**config.mk**
```make
export PLATFORM = asap7
export DESIGN_NAME = mem_stage_ctrl
export DESIGN_NICKNAME = d
export VERILOG_FILES = /design/src/rtl/lc3b_types.sv /design/src/rtl/mem_byte_align.sv /design/src/rtl/mem_stage_ctrl.sv
export SDC_FILE = /design/constraint.sdc
export NUM_CORES = 1
export LEC_CHECK = 0
export ABC_CLOCK_PERIOD_IN_PS = 530
export BUFFER_PORTS_ARGS = -buffer_cell BUFx4_ASAP7_75t_R
export CAP_MARGIN = 20
export CORE_MARGIN = 1
export CORE_UTILIZATION = 55
export CORNER = BC
export DETAILED_ROUTE_END_ITERATION = 8
export MAX_ROUTING_LAYER = M5
export PLACE_DENSITY_LB_ADDON = 0.08
export SYNTH_ARGS = -nofsm -noshare
export SYNTH_HDL_FRONTEND = slang
export SYNTH_HIERARCHICAL = 1
export SYNTH_MINIMUM_KEEP_SIZE = 0
export SYNTH_SLANG_ARGS = --single-unit
```
**constraint.sdc**
```tcl
# times in ps, capacitances in fF
create_clock -name clk -period 530 [get_ports clk]
set_clock_uncertainty 10 [all_clocks]
set_input_delay 106 -clock clk [delete_from_list [all_inputs] [get_ports clk]]
set_output_delay 106 -clock clk [all_outputs]
set_load 0.5 [all_outputs]
```
**src/rtl/lc3b_types.sv**
```systemverilog
// Shared LC-3b types: opcode encoding and the memory-stage controller state.
package lc3b_types;

   typedef enum logic [3:0] {
      op_br   = 4'b0000,
      op_add  = 4'b0001,
      op_ldb  = 4'b0010,
      op_stb  = 4'b0011,
      op_jsr  = 4'b0100,
      op_and  = 4'b0101,
      op_ldr  = 4'b0110,
      op_str  = 4'b0111,
      op_rti  = 4'b1000,
      op_not  = 4'b1001,
      op_ldi  = 4'b1010,
      op_sti  = 4'b1011,
      op_jmp  = 4'b1100,
      op_shf  = 4'b1101,
      op_lea  = 4'b1110,
      op_trap = 4'b1111
   } lc3b_opcode;

   typedef enum logic [1:0] {
      IDLE   = 2'd0,
      FIRST  = 2'd1,
      SECOND = 2'd2,
      DONE   = 2'd3
   } mem_ctrl_state_t;

   function automatic logic is_indirect(input lc3b_opcode op);
      return (op == op_ldi) || (op == op_sti);
   endfunction

endpackage

```
**src/rtl/mem_byte_align.sv**
```systemverilog
// Byte-lane steering for the data port: store replication, lane enables,
// and load byte extraction with sign extension.
module mem_byte_align (
   input  logic        byte_op_i,
   input  logic        addr_lsb_i,
   input  logic [15:0] wdata_i,
   input  logic [15:0] rdata_i,
   output logic [15:0] wdata_o,
   output logic [1:0]  wr_be_o,
   output logic [15:0] rdata_o
);

   logic [7:0] sel_byte;

   always_comb begin
      sel_byte = addr_lsb_i ? rdata_i[15:8] : rdata_i[7:0];
      if (byte_op_i) begin
         wdata_o = {wdata_i[7:0], wdata_i[7:0]};
         wr_be_o = addr_lsb_i ? 2'b10 : 2'b01;
         rdata_o = {{8{sel_byte[7]}}, sel_byte};
      end else begin
         wdata_o = wdata_i;
         wr_be_o = 2'b11;
         rdata_o = rdata_i;
      end
   end

endmodule

```
**src/rtl/mem_stage_ctrl.sv**
```systemverilog
// MEM-stage data-memory controller: direct loads/stores plus two-access
// indirect LDI/STI, stalling the front of the pipe until the access completes.
module mem_stage_ctrl
   import lc3b_types::*;
(
   input  logic            clk,
   input  logic            reset,
   input  logic            valid_in,
   input  lc3b_opcode      opcode,
   input  logic            mem_read,
   input  logic            mem_write,
   input  logic            byte_op,
   input  logic [15:0]     addr,
   input  logic [15:0]     wdata,
   input  logic            dmem_resp,
   input  logic [15:0]     dmem_rdata,
   output logic            dmem_read,
   output logic            dmem_write,
   output logic [15:0]     dmem_address,
   output logic [15:0]     dmem_wdata,
   output logic [1:0]      dmem_byte_enable,
   output logic            stall,
   output logic [15:0]     rdata_out,
   output logic            done,
   output mem_ctrl_state_t state_dbg
);

   mem_ctrl_state_t state_q, state_d;
   lc3b_opcode      opcode_q, opcode_d;
   logic            byte_op_q, byte_op_d;
   logic            read_q, read_d;
   logic            write_q, write_d;
   logic            indirect_q, indirect_d;
   logic [15:0]     addr_q, addr_d;
   logic [15:0]     wdata_q, wdata_d;
   logic [15:1]     ptr_q, ptr_d;
   logic [15:0]     rdata_q, rdata_d;

   logic            accept;
   logic            lane_byte;
   logic [1:0]      lane_be;
   logic [15:0]     load_val;

   // Held in reset, a qualifying packet must not raise stall.
   assign accept    = valid_in & (mem_read | mem_write) & ~reset;
   // Only the first access of a direct byte op uses a sub-word lane.
   assign lane_byte = byte_op_q & (state_q == FIRST);

   mem_byte_align u_align (
      .byte_op_i  (lane_byte),
      .addr_lsb_i (addr_q[0]),
      .wdata_i    (wdata_q),
      .rdata_i    (dmem_rdata),
      .wdata_o    (dmem_wdata),
      .wr_be_o    (lane_be),
      .rdata_o    (load_val)
   );

   always_comb begin
      state_d      = state_q;
      opcode_d     = opcode_q;
      byte_op_d    = byte_op_q;
      read_d       = read_q;
      write_d      = write_q;
      indirect_d   = indirect_q;
      addr_d       = addr_q;
      wdata_d      = wdata_q;
      ptr_d        = ptr_q;
      rdata_d      = rdata_q;
      dmem_read    = 1'b0;
      dmem_write   = 1'b0;
      dmem_address = 16'h0000;
      stall        = 1'b0;
      done         = 1'b0;

      case (state_q)
         IDLE: begin
            if (accept) begin
               opcode_d   = opcode;
               byte_op_d  = byte_op;
               read_d     = mem_read;
               write_d    = mem_write;
               addr_d     = addr;
               wdata_d    = wdata;
               indirect_d = is_indirect(opcode);
               stall      = 1'b1;
               state_d    = FIRST;
            end
         end
         FIRST: begin
            stall        = 1'b1;
            dmem_address = byte_op_q ? addr_q : {addr_q[15:1], 1'b0};
            if (indirect_q) begin
               // Pointer fetch: strobe drops in the response cycle.
               if (dmem_resp) begin
                  ptr_d   = dmem_rdata[15:1];
                  state_d = SECOND;
               end else begin
                  dmem_read = 1'b1;
               end
            end else begin
               dmem_read  = read_q;
               dmem_write = write_q & ~read_q;
               if (dmem_resp) begin
                  if (read_q) rdata_d = load_val;
                  state_d = DONE;
               end
            end
         end
         SECOND: begin
            stall        = 1'b1;
            dmem_address = {ptr_q, 1'b0};
            dmem_read    = (opcode_q == op_ldi);
            dmem_write   = (opcode_q == op_sti);
            if (dmem_resp) begin
               if (opcode_q == op_ldi) rdata_d = load_val;
               state_d = DONE;
            end
         end
         DONE: begin
            done    = 1'b1;
            state_d = IDLE;
         end
         default: state_d = IDLE;
      endcase
   end

   assign dmem_byte_enable = dmem_write ? lane_be : 2'b00;
   assign rdata_out        = rdata_q;
   assign state_dbg        = state_q;

   always_ff @(posedge clk or posedge reset) begin
      if (reset) begin
         state_q    <= IDLE;
         opcode_q   <= op_br;
         byte_op_q  <= 1'b0;
         read_q     <= 1'b0;
         write_q    <= 1'b0;
         indirect_q <= 1'b0;
         addr_q     <= 16'h0000;
         wdata_q    <= 16'h0000;
         ptr_q      <= 15'h0000;
         rdata_q    <= 16'h0000;
      end else begin
         state_q    <= state_d;
         opcode_q   <= opcode_d;
         byte_op_q  <= byte_op_d;
         read_q     <= read_d;
         write_q    <= write_d;
         indirect_q <= indirect_d;
         addr_q     <= addr_d;
         wdata_q    <= wdata_d;
         ptr_q      <= ptr_d;
         rdata_q    <= rdata_d;
      end
   end

endmodule

```
==> impl_metrics.csv, run 1 <==
group,metric,value,unit
clock_tree,cts_tree,"built",
clock_tree,clock_sinks,73,
timing,fin_crit_sh,0.790,
clock_tree,clock_latency,47,ps
floorplanning,start_util,0.567,
clock_tree,cts_max_level,3,
grt,grt_max_degree,46,
detailed_routing,detail_route.wl_per_cell,1.88,um
worst_setup_path,path_delay_family,"simple AND/OR/NAND/NOR gates",
timing,setup_tns,0,ps
floorplanning,fp.dieW,12.5,um
worst_setup_path,cp-start-kind,"register",
worst_setup_path,cp_slowest_cell,"DFFASRHQNx1",
yosys,synthFlopType,"DFFASRHQNx1",
clock_tree,cts_setup_buffers,0,
yosys,yosys.cell_count.top_type,"DFFASRHQNx1",
clock_tree,cts_root_buf,"BUFx2",
yosys,yosysWarningCount,33,
power_and_ir_drop,p_leak,41.0,nW
detailed_routing,drt_wl_total,1.25,mm
worst_setup_path,max_stage_delay,79,ps
worst_hold_path,hold_depth,2,
clock_tree,clockBufferDepth,2,
worst_hold_path,hold_class,"reg2reg",
timing,worst_slack,112,ps
floorplanning,fp-row-count,38,
yosys,synth.top_cell.area_share,0.454,
worst_setup_path,path_class,"reg2out",
place,hpwl,958,um
yosys,async_flop_share,1.00,
worst_setup_path,critPathRequiredTime,414,ps
timing,setup_violations,0,
worst_setup_path,r2r_cells,8,
place,port_buffers,114,
grt,grt_pass1_vias,4161,
finish,n_antenna_cell,0,
timing,fin_crit,418,ps
yosys,netlist_instances,419,
detailed_routing,drt_iter0_markers,81,
place,dp_cells,650,
power_and_ir_drop,p_total,0.00135,W
detailed_routing,firstDrtPassIters,4,
worst_setup_path,worst-path-buf-inv,2,
timing,worstMarginPinSlew,189,ps
clock_tree,ctsHoldBuffers,0,
finish,layout-drive-gt1-share,0.463,
worst_setup_path,cp_cell_sequence,"INVx6 > NAND2x1 > NOR2x1 > NAND2x2 > AND2x2 > BUFx4",
clock_tree,cts-buffers-inserted,9,
grt,grtUsageTotal,0.131,
yosys,yosysUniqueCellTypes,32,
detailed_routing,viasPerCell,6.54,
yosys,synth_top_cells_by_area,"DFFASRHQNx1 (45%), OA21x2 (11%), NAND2x1 (8.6%), OA221x2 (6.1%), OR2x2 (4.9%)",
finish,final_cells,665,
detailed_routing,via_count,4346,
timing,rsz0062_at_grt,"false",
finish,nets,644,
place,finalWeightedCongestion,0.627,
floorplanning,fp.dieH,12.5,um
grt,grt_pass1_wl,1.99,mm
run,cap_violations,0,
worst_setup_path,crit_path_end_kind,"output pin",
status,status,"finished, final reports clean",
timing,hold_viol_final,0,
timing,slew_viol_final,0,
timing,clock.fmax,2390,MHz
detailed_routing,drc_errors,0,
worst_setup_path,path_depth,6,
yosys,syn_area,61.0,sq um
floorplanning,boundaryPins,115,
floorplanning,core_area,107,sq um
yosys,synth_common_cells,"DFFASRHQNx1 (73), OA21x2 (64), NAND2x1 (60)",
worst_setup_path,crit_path_max_fanout,27,
place,pre_cts_ws,158,ps
yosys,ys_seq_elements,73,
finish,syn_to_final_growth,26.7,%
yosys,yosys.area.top_type,"DFFASRHQNx1",
yosys,seq_area_frac_synth,0.454,
clock_tree,cts_resized,0,
worst_setup_path,critPathArrivalTime,303,ps
grt,overflow,0,
power_and_ir_drop,ir_drop,0.00689,V
detailed_routing,postRouteAntennaNets,0,
yosys,avgSynthCellArea,0.146,sq um
floorplanning,dieArea,157,sq um
clock_tree,clkTransAtPathRegs,27,ps
power_and_ir_drop,power.density,17500,nW/um^2
timing,max_slew_margin,0.409,
## tightest hold or removal path, cell delays in order, from the launching register on
cell,delay [ps]
DFFASRHQNx1,44
NAND2x1,7
OA21x2,12
## cell usage in the layout, fill, tap and decap left out, drive strengths merged
cell type  netlist  routed
XNOR2            1       1
AO22             1       1
AND5             1       1
AND2            12      12
OA21            64      64
OAI22           15      15
NOR2             4       4
DFFASRHQN       73      73
TIEHI            1      73
OR3             18      18
OA221           16      16
BUF             35     133
NAND2           61      61
OR2             34      34
OAI21            1       1
AND4             2       2
AOI21            1       1
AND3            10      10
INV             47      47
OA211            2       2
AO211            1       1
AO21            17      17
OR4              2       2
## flip-flops by register name, summed over array words and instances (netlist names)
register and flops:
opcode_q 4, byte_op_q 1, wdata_q 16, rdata_out 16, ptr_q 15, read_q 1
indirect_q 1, addr_q 16, write_q 1, state_dbg 2
## final cells by class
| class | count | area [sq um] |
|---|---|---|
| fillers | 584 | 30.3 |
| multi-input cells | 263 | 27.9 |
| flip-flops and latches | 73 | 27.7 |
| repair buffers | 118 | 12.1 |
| tie cells | 73 | 3.19 |
| inverters | 47 | 2.27 |
| well taps | 76 | 2.22 |
| clock buffers | 15 | 1.84 |
## layer usage
layer / vias to the layer above / track usage / routed length [um]
M1: 1643 / - / -
M2: 2333 / 0.235 / 456
M3: 286 / 0.186 / 576
M4: 84 / 0.0279 / 128
M5: 0 / 0.0506 / 88
M6: 0 / - / 0
M7: - / - / 0
## per-stage QoR
stage	hold slack, ps	util	cell area, sq um
6_report	38.8	0.719	77.2
5_1_grt	39.9	0.719	77.2
4_1_cts	39.0	0.719	77.2
3_5_place_dp	38.0	0.701	75.4
3_3_place_gp	37.9	0.700	75.2
2_1_floorplan	36.9	-	64.1
## where the power goes
group	switching (W)	total, W	internal (W)
Sequential	0.0000872	0.000438	0.000351
Clock	0.0000695	0.000154	0.0000841
Combinational	0.000298	0.000763	0.000465
Total	0.000454	0.00135	0.000900
## path summary, 6_finish.rpt
kind                                     startpoint                         to  slack, ps
min                          wdata_q[1]$_DFFE_PP0P_     wdata_q[1]$_DFFE_PP0P_         39
max in group asynchronous                     reset      addr_q[6]$_DFFE_PP0P_        349
max reg2reg                state_dbg[0]$_DFFE_PP0P_  rdata_out[11]$_DFFE_PP0P_        218
max                        state_dbg[0]$_DFFE_PP0P_        dmem_byte_enable[0]        112
min reg2reg                  wdata_q[1]$_DFFE_PP0P_     wdata_q[1]$_DFFE_PP0P_         39
min in group asynchronous                     reset        write_q$_DFFE_PP0P_         71
## cells by family (layout without fill, tap and decap cells)
group,count (synthesis),in the layout,synth area share
AND/OR/NAND/NOR,144,144,0.213
XOR/XNOR,1,1,0.00263
other,1,73,0.000717
buffers and inverters,82,180,0.0875
AO/OA/AOI/OAI,118,118,0.242
flip-flops,73,73,0.454
Note: power is estimated with default switching activity, not from simulation.
==> run 2, diff against run 1 <==
--- a/config.mk
+++ b/config.mk
@@ -5,7 +5,7 @@
 export SDC_FILE = /design/constraint.sdc
 export NUM_CORES = 1
 export LEC_CHECK = 0
-export ABC_CLOCK_PERIOD_IN_PS = 530
+export ABC_CLOCK_PERIOD_IN_PS = 397
 export BUFFER_PORTS_ARGS = -buffer_cell BUFx4_ASAP7_75t_R
 export CAP_MARGIN = 20
 export CORE_MARGIN = 1
==> constraint.sdc (replaced) <==
# times in ps, capacitances in fF
create_clock -name clk -period 397 [get_ports clk]
set_clock_uncertainty 10 [all_clocks]
set_input_delay 79.4 -clock clk [delete_from_list [all_inputs] [get_ports clk]]
set_output_delay 79.4 -clock clk [all_outputs]
set_load 0.5 [all_outputs]
==> impl_metrics.csv, run 2 (same netlist as run 1, synthesis figures left out) <==
group,metric,value,unit
detailed_routing,wl_m4,127,um
finish,mostFrequentLayoutCell,"BUFx4",
detailed_routing,highest_layer,"M5",
detailed_routing,viasPerCell,6.52,
place,placed_area,75.7,sq um
timing,fin_crit_sh,0.908,
grt,overflow,0,
detailed_routing,wl_m2,463,um
worst_setup_path,crit_path_end_kind,"output pin",
finish,syn_to_final_growth,27.3,%
worst_setup_path,critPathArrivalTime,271,ps
finish,layout-drive-gt1-share,0.468,
detailed_routing,drt_wl_total,1.26,mm
timing,max_slew_margin,0.470,
detailed_routing,drc_errors,0,
clock_tree,clkTransAtPathRegs,25,ps
clock_tree,clockBufferDepth,2,
floorplanning,fp.dieH,12.5,um
worst_hold_path,hold_class,"reg2reg",
run,cap_violations,0,
power_and_ir_drop,ir_drop,0.00798,V
detailed_routing,drt_iter0_markers,79,
timing,rsz0062_at_grt,"false",
timing,setup_tns,0,ps
clock_tree,cts_root_buf,"BUFx2",
clock_tree,cts-buffers-inserted,9,
place,finalWeightedCongestion,0.606,
place,port_buffers,114,
status,status,"finished, final reports clean",
detailed_routing,detail_route.wl_per_cell,1.88,um
place,hpwl,947,um
power_and_ir_drop,p_leak,41.4,nW
grt,grt_pass1_vias,4133,
finish,n_antenna_cell,0,
floorplanning,boundaryPins,115,
timing,setup_violations,0,
finish,final_cell_mix,"BUFx4 (114), DFFASRHQNx1 (73), TIEHIx1 (73)",
worst_setup_path,critPathRequiredTime,308,ps
detailed_routing,firstDrtPassIters,3,
detailed_routing,via_count,4370,
timing,worstMarginPinSlew,170,ps
floorplanning,fp-row-count,38,
timing,hold_viol_final,0,
clock_tree,cts_max_level,3,
detailed_routing,wl_m3,571,um
floorplanning,core_area,107,sq um
grt,grt_max_degree,74,
floorplanning,start_util,0.567,
floorplanning,dieArea,157,sq um
clock_tree,cts_setup_buffers,0,
clock_tree,cts_tree,"built",
clock_tree,clock_sinks,73,
timing,fin_crit,361,ps
worst_setup_path,crit_path_max_fanout,16,
power_and_ir_drop,power.density,23000,nW/um^2
floorplanning,fp.dieW,12.5,um
finish,fin_area,77.6,sq um
worst_setup_path,path_class,"reg2out",
timing,clock.fmax,2770,MHz
worst_setup_path,cp-start-kind,"register",
finish,nets,648,
clock_tree,clock_latency,46,ps
timing,slew_viol_final,0,
grt,grtUsageTotal,0.133,
clock_tree,ctsHoldBuffers,0,
clock_tree,cts_resized,0,
grt,grt_pass1_wl,2.01,mm
detailed_routing,postRouteAntennaNets,0,
==> run 2: where the power goes <==
group | internal (W) | switching, W | leakage (nW)
logic | 0.000621 | 0.000400 | 31.4
clock network | 0.0000885 | 0.0000936 | 1.21
registers | 0.000469 | 0.000117 | 8.80
total | 0.00118 | 0.000610 | 41.4
==> run 2: critical path, stage by stage, from the launching register on <==
cell and delay (ps):
DFFASRHQNx1 78, NAND2x1 89, OAI22x1 20, BUFx4 25
==> run 2: worst paths after layout <==
| path | startpoint | depth (start not counted) | to | slack, ps |
|---|---|---|---|---|
| min in group asynchronous | reset | 3 | rdata_out[2]$_DFFE_PP0P_ | 49 |
| min | wdata_q[0]$_DFFE_PP0P_ | 2 | wdata_q[0]$_DFFE_PP0P_ | 39 |
| max in group asynchronous | reset | 4 | byte_op_q$_DFFE_PP0P_ | 263 |
| min reg2reg | wdata_q[0]$_DFFE_PP0P_ | 2 | wdata_q[0]$_DFFE_PP0P_ | 39 |
| max reg2reg | state_dbg[0]$_DFFE_PP0P_ | 8 | rdata_out[6]$_DFFE_PP0P_ | 122 |
| max | state_dbg[0]$_DFFE_PP0P_ | 3 | dmem_address[7] | 36 |
==> run 2: final cells by class <==
| cell class | instances | area, sq um |
|---|---|---|
| Clock buffer | 15 | 1.56 |
| Clock inverter | 1 | 0.0729 |
| Fill cell | 567 | 29.9 |
| Inverter | 47 | 2.27 |
| Multi-Input combinational cell | 263 | 27.9 |
| Sequential cell | 73 | 27.7 |
| Tap cell | 76 | 2.22 |
| Tie cell | 73 | 3.19 |
| Timing Repair Buffer | 122 | 12.7 |
==> run 2: per-layer routing <==
layer / up-vias / global-route usage
M7: - / -
M6: 0 / -
M5: 0 / 0.0525
M4: 82 / 0.0292
M3: 288 / 0.182
M2: 2348 / 0.243
M1: 1652 / -
==> run 2: stage by stage <==
step	setup slack (ps)	cells	power, W	hold slack (ps)	utilization
2_1_floorplan	65.4	491	0.00135	36.9	-
4_1_cts	40.3	669	0.00179	38.0	0.719
3_5_place_dp	95.0	653	0.00161	37.8	0.704
5_1_grt	29.2	670	0.00185	34.8	0.722
6_report	36.4	670	0.00179	38.7	0.722
3_3_place_gp	82.5	652	0.00160	38.1	0.703
==> run 3, diff against run 2 <==
--- a/config.mk
+++ b/config.mk
@@ -9,13 +9,12 @@
 export BUFFER_PORTS_ARGS = -buffer_cell BUFx4_ASAP7_75t_R
 export CAP_MARGIN = 20
 export CORE_MARGIN = 1
-export CORE_UTILIZATION = 55
+export CORE_UTILIZATION = 54
 export CORNER = BC
 export DETAILED_ROUTE_END_ITERATION = 8
 export MAX_ROUTING_LAYER = M5
 export PLACE_DENSITY_LB_ADDON = 0.08
+export SETUP_SLACK_MARGIN = 2.0
 export SYNTH_ARGS = -nofsm -noshare
 export SYNTH_HDL_FRONTEND = slang
-export SYNTH_HIERARCHICAL = 1
-export SYNTH_MINIMUM_KEEP_SIZE = 0
 export SYNTH_SLANG_ARGS = --single-unit
==> impl_metrics.csv, run 3 <==
group,metric,value,unit
status,status,"finished, final reports clean",
finish,nets,598,
yosys,synthFlopType,"DFFASRHQNx1",
detailed_routing,drt_wl_total,1.15,mm
clock_tree,ctsHoldBuffers,0,
worst_setup_path,crit_path_max_fanout,23,
power_and_ir_drop,p_leak,36.8,nW
clock_tree,clock_sinks,73,
timing,setup_tns,0,ps
timing,fin_crit,344,ps
power_and_ir_drop,power.density,23300,nW/um^2
grt,grt_pass1_vias,3831,
timing,worstMarginPinSlew,129,ps
timing,slew_viol_final,0,
yosys,synth.top_cell.area_share,0.499,
clock_tree,cts_tree,"built",
floorplanning,boundaryPins,115,
clock_tree,cts_resized,0,
floorplanning,dieArea,147,sq um
yosys,avgSynthCellArea,0.150,sq um
yosys,syn_area,55.5,sq um
detailed_routing,wl_m3,563,um
yosys,yosys.area.top_type,"DFFASRHQNx1",
worst_setup_path,critPathArrivalTime,255,ps
detailed_routing,postRouteAntennaNets,0,
floorplanning,start_util,0.550,
finish,syn_to_final_growth,28.4,%
clock_tree,clock_latency,48,ps
timing,clock.fmax,2900,MHz
worst_setup_path,cp-start-kind,"register",
place,hpwl,873,um
worst_hold_path,hold_class,"reg2reg",
grt,grtUsageTotal,0.129,
worst_setup_path,path_class,"reg2out",
worst_setup_path,cp_cell_sequence,"INVx8 > OR3x4 > NAND2x1 > OA21x2 > BUFx4",
detailed_routing,viasPerCell,6.37,
yosys,async_flop_share,1.00,
detailed_routing,wl_m4,112,um
place,port_buffers,114,
clock_tree,cts_max_level,3,
clock_tree,cts-buffers-inserted,9,
clock_tree,clkTransAtPathRegs,28,ps
floorplanning,fp-row-count,37,
finish,layout-drive-gt1-share,0.426,
power_and_ir_drop,ir_drop,0.00734,V
timing,setup_violations,0,
clock_tree,cts_setup_buffers,0,
yosys,netlist_instances,370,
worst_setup_path,path_delay_family,"flip-flops",
detailed_routing,drt_iter0_markers,140,
yosys,ys_seq_elements,73,
worst_setup_path,max_stage_delay,87,ps
place,placed_area,69.9,sq um
place,finalWeightedCongestion,0.607,
detailed_routing,drc_errors,0,
yosys,synth_common_cells,"NAND2x1 (81), DFFASRHQNx1 (73), OA21x2 (73)",
worst_setup_path,worst-path-buf-inv,2,
detailed_routing,via_count,3936,
run,cap_violations,0,
detailed_routing,firstDrtPassIters,3,
grt,overflow,0,
floorplanning,fp.dieW,12.1,um
grt,grt_max_degree,74,
grt,grt_pass1_wl,1.87,mm
power_and_ir_drop,p_total,0.00166,W
yosys,seq_area_frac_synth,0.499,
timing,rsz0062_at_grt,"false",
finish,final_cell_mix,"BUFx4 (114), NAND2x1 (81), OA21x2 (73), DFFASRHQNx1 (73), TIEHIx1 (73)",
yosys,synth_top_cells_by_area,"DFFASRHQNx1 (50%), OA21x2 (13%), NAND2x1 (13%), OAI22x1 (3.9%), AO21x1 (3.2%)",
timing,hold_viol_final,0,
detailed_routing,wl_m2,409,um
detailed_routing,detail_route.wl_per_cell,1.86,um
clock_tree,clockBufferDepth,2,
finish,fin_area,71.2,sq um
worst_setup_path,crit_path_end_kind,"output pin",
clock_tree,cts_root_buf,"BUFx2",
finish,n_antenna_cell,0,
floorplanning,fp.dieH,12.1,um
finish,mostFrequentLayoutCell,"BUFx4",
worst_setup_path,cp_slowest_cell,"DFFASRHQNx1",
timing,max_slew_margin,0.598,
worst_setup_path,critPathRequiredTime,308,ps
floorplanning,core_area,101,sq um
yosys,yosys.cell_count.top_type,"NAND2x1",
yosys,yosysWarningCount,1,
yosys,yosysUniqueCellTypes,30,
timing,fin_crit_sh,0.867,
[run 3: changes by cell type in the layout (fill, tap and decap cells not counted), sizes merged, moves of 2 or more]
cell,previous run,this run
AO32,0,2
AO21,17,20
AOI21,1,8
BUF,137,127
AND3,10,2
AND2,12,5
OR2,34,2
NOR2,4,2
AND4,2,10
OA21,64,73
OA221,16,0
NAND2,61,84
INV,48,41
OR3,18,2
[run 3: cell type report]
type / instances / area (sq um)
Clock inverter: 6 / 0.496
Inverter: 35 / 1.74
Timing Repair Buffer: 117 / 12.0
Multi-Input combinational cell: 230 / 23.1
Tap cell: 74 / 2.16
Clock buffer: 10 / 0.889
Tie cell: 73 / 3.19
Fill cell: 576 / 29.6
Sequential cell: 73 / 27.7
[run 3: final timing paths]
kind,startpoint,endpoint,slack [ps],cells past startpoint
worst max-delay path,state_dbg[1]$_DFFE_PP0P_,dmem_wdata[13],53,5
worst max register to register,state_dbg[1]$_DFFE_PP0P_,rdata_out[15]$_DFFE_PP0P_,95,5
worst min-delay path,rdata_out[4]$_DFFE_PP0P_,rdata_out[4]$_DFFE_PP0P_,30,1
max in group asynchronous,reset,opcode_q[3]$_DFFE_PP0P_,289,3
min in group asynchronous,reset,rdata_out[11]$_DFFE_PP0P_,47,3
worst min register to register,rdata_out[4]$_DFFE_PP0P_,rdata_out[4]$_DFFE_PP0P_,30,1
[run 3: metal layers]
| metal | global-route usage | vias to the layer above | share of wire |
|---|---|---|---|
| M1 | - | 1479 | - |
| M2 | 0.224 | 2093 | 0.36 |
| M3 | 0.193 | 288 | 0.49 |
| M4 | 0.0277 | 76 | 0.098 |
| M5 | 0.0431 | 0 | 0.054 |
| M6 | - | 0 | 0 |
| M7 | - | - | 0 |
[run 3: where the power goes]
part / internal [W] / total (W) / switching (W) / leakage (nW)
clock: 0.0000571 / 0.000164 / 0.000107 / 0.978
sequential: 0.000499 / 0.000640 / 0.000141 / 9.01
combinational: 0.000526 / 0.000854 / 0.000328 / 26.8
[run 3: kinds of logic after synthesis]
| kind of cell | share of synthesized area |
|---|---|
| buffers and inverters | 0.0857 |
| AOI/OAI and AO/OA | 0.233 |
| and+or+nand+nor | 0.182 |
| DFF | 0.499 |
| other | 0.000788 |
[run 3: per-stage QoR]
step	util	setup slack [ps]	std cells	hold slack [ps]
2_1_floorplan	-	53.7	442	28.1
3_3_place_gp	0.692	113	602	29.7
3_5_place_dp	0.692	106	602	29.5
4_1_cts	0.706	54.0	618	30.0
5_1_grt	0.706	43.7	618	31.6
6_report	0.706	52.7	618	30.2
[run 3: worst register-to-register path, stage delays in order (launching register included)]
cell         delay [ps]
DFFASRHQNx1          86
INVx8                18
NAND2x2              30
AO21x1               65
NAND2x2              52
OA21x2               28
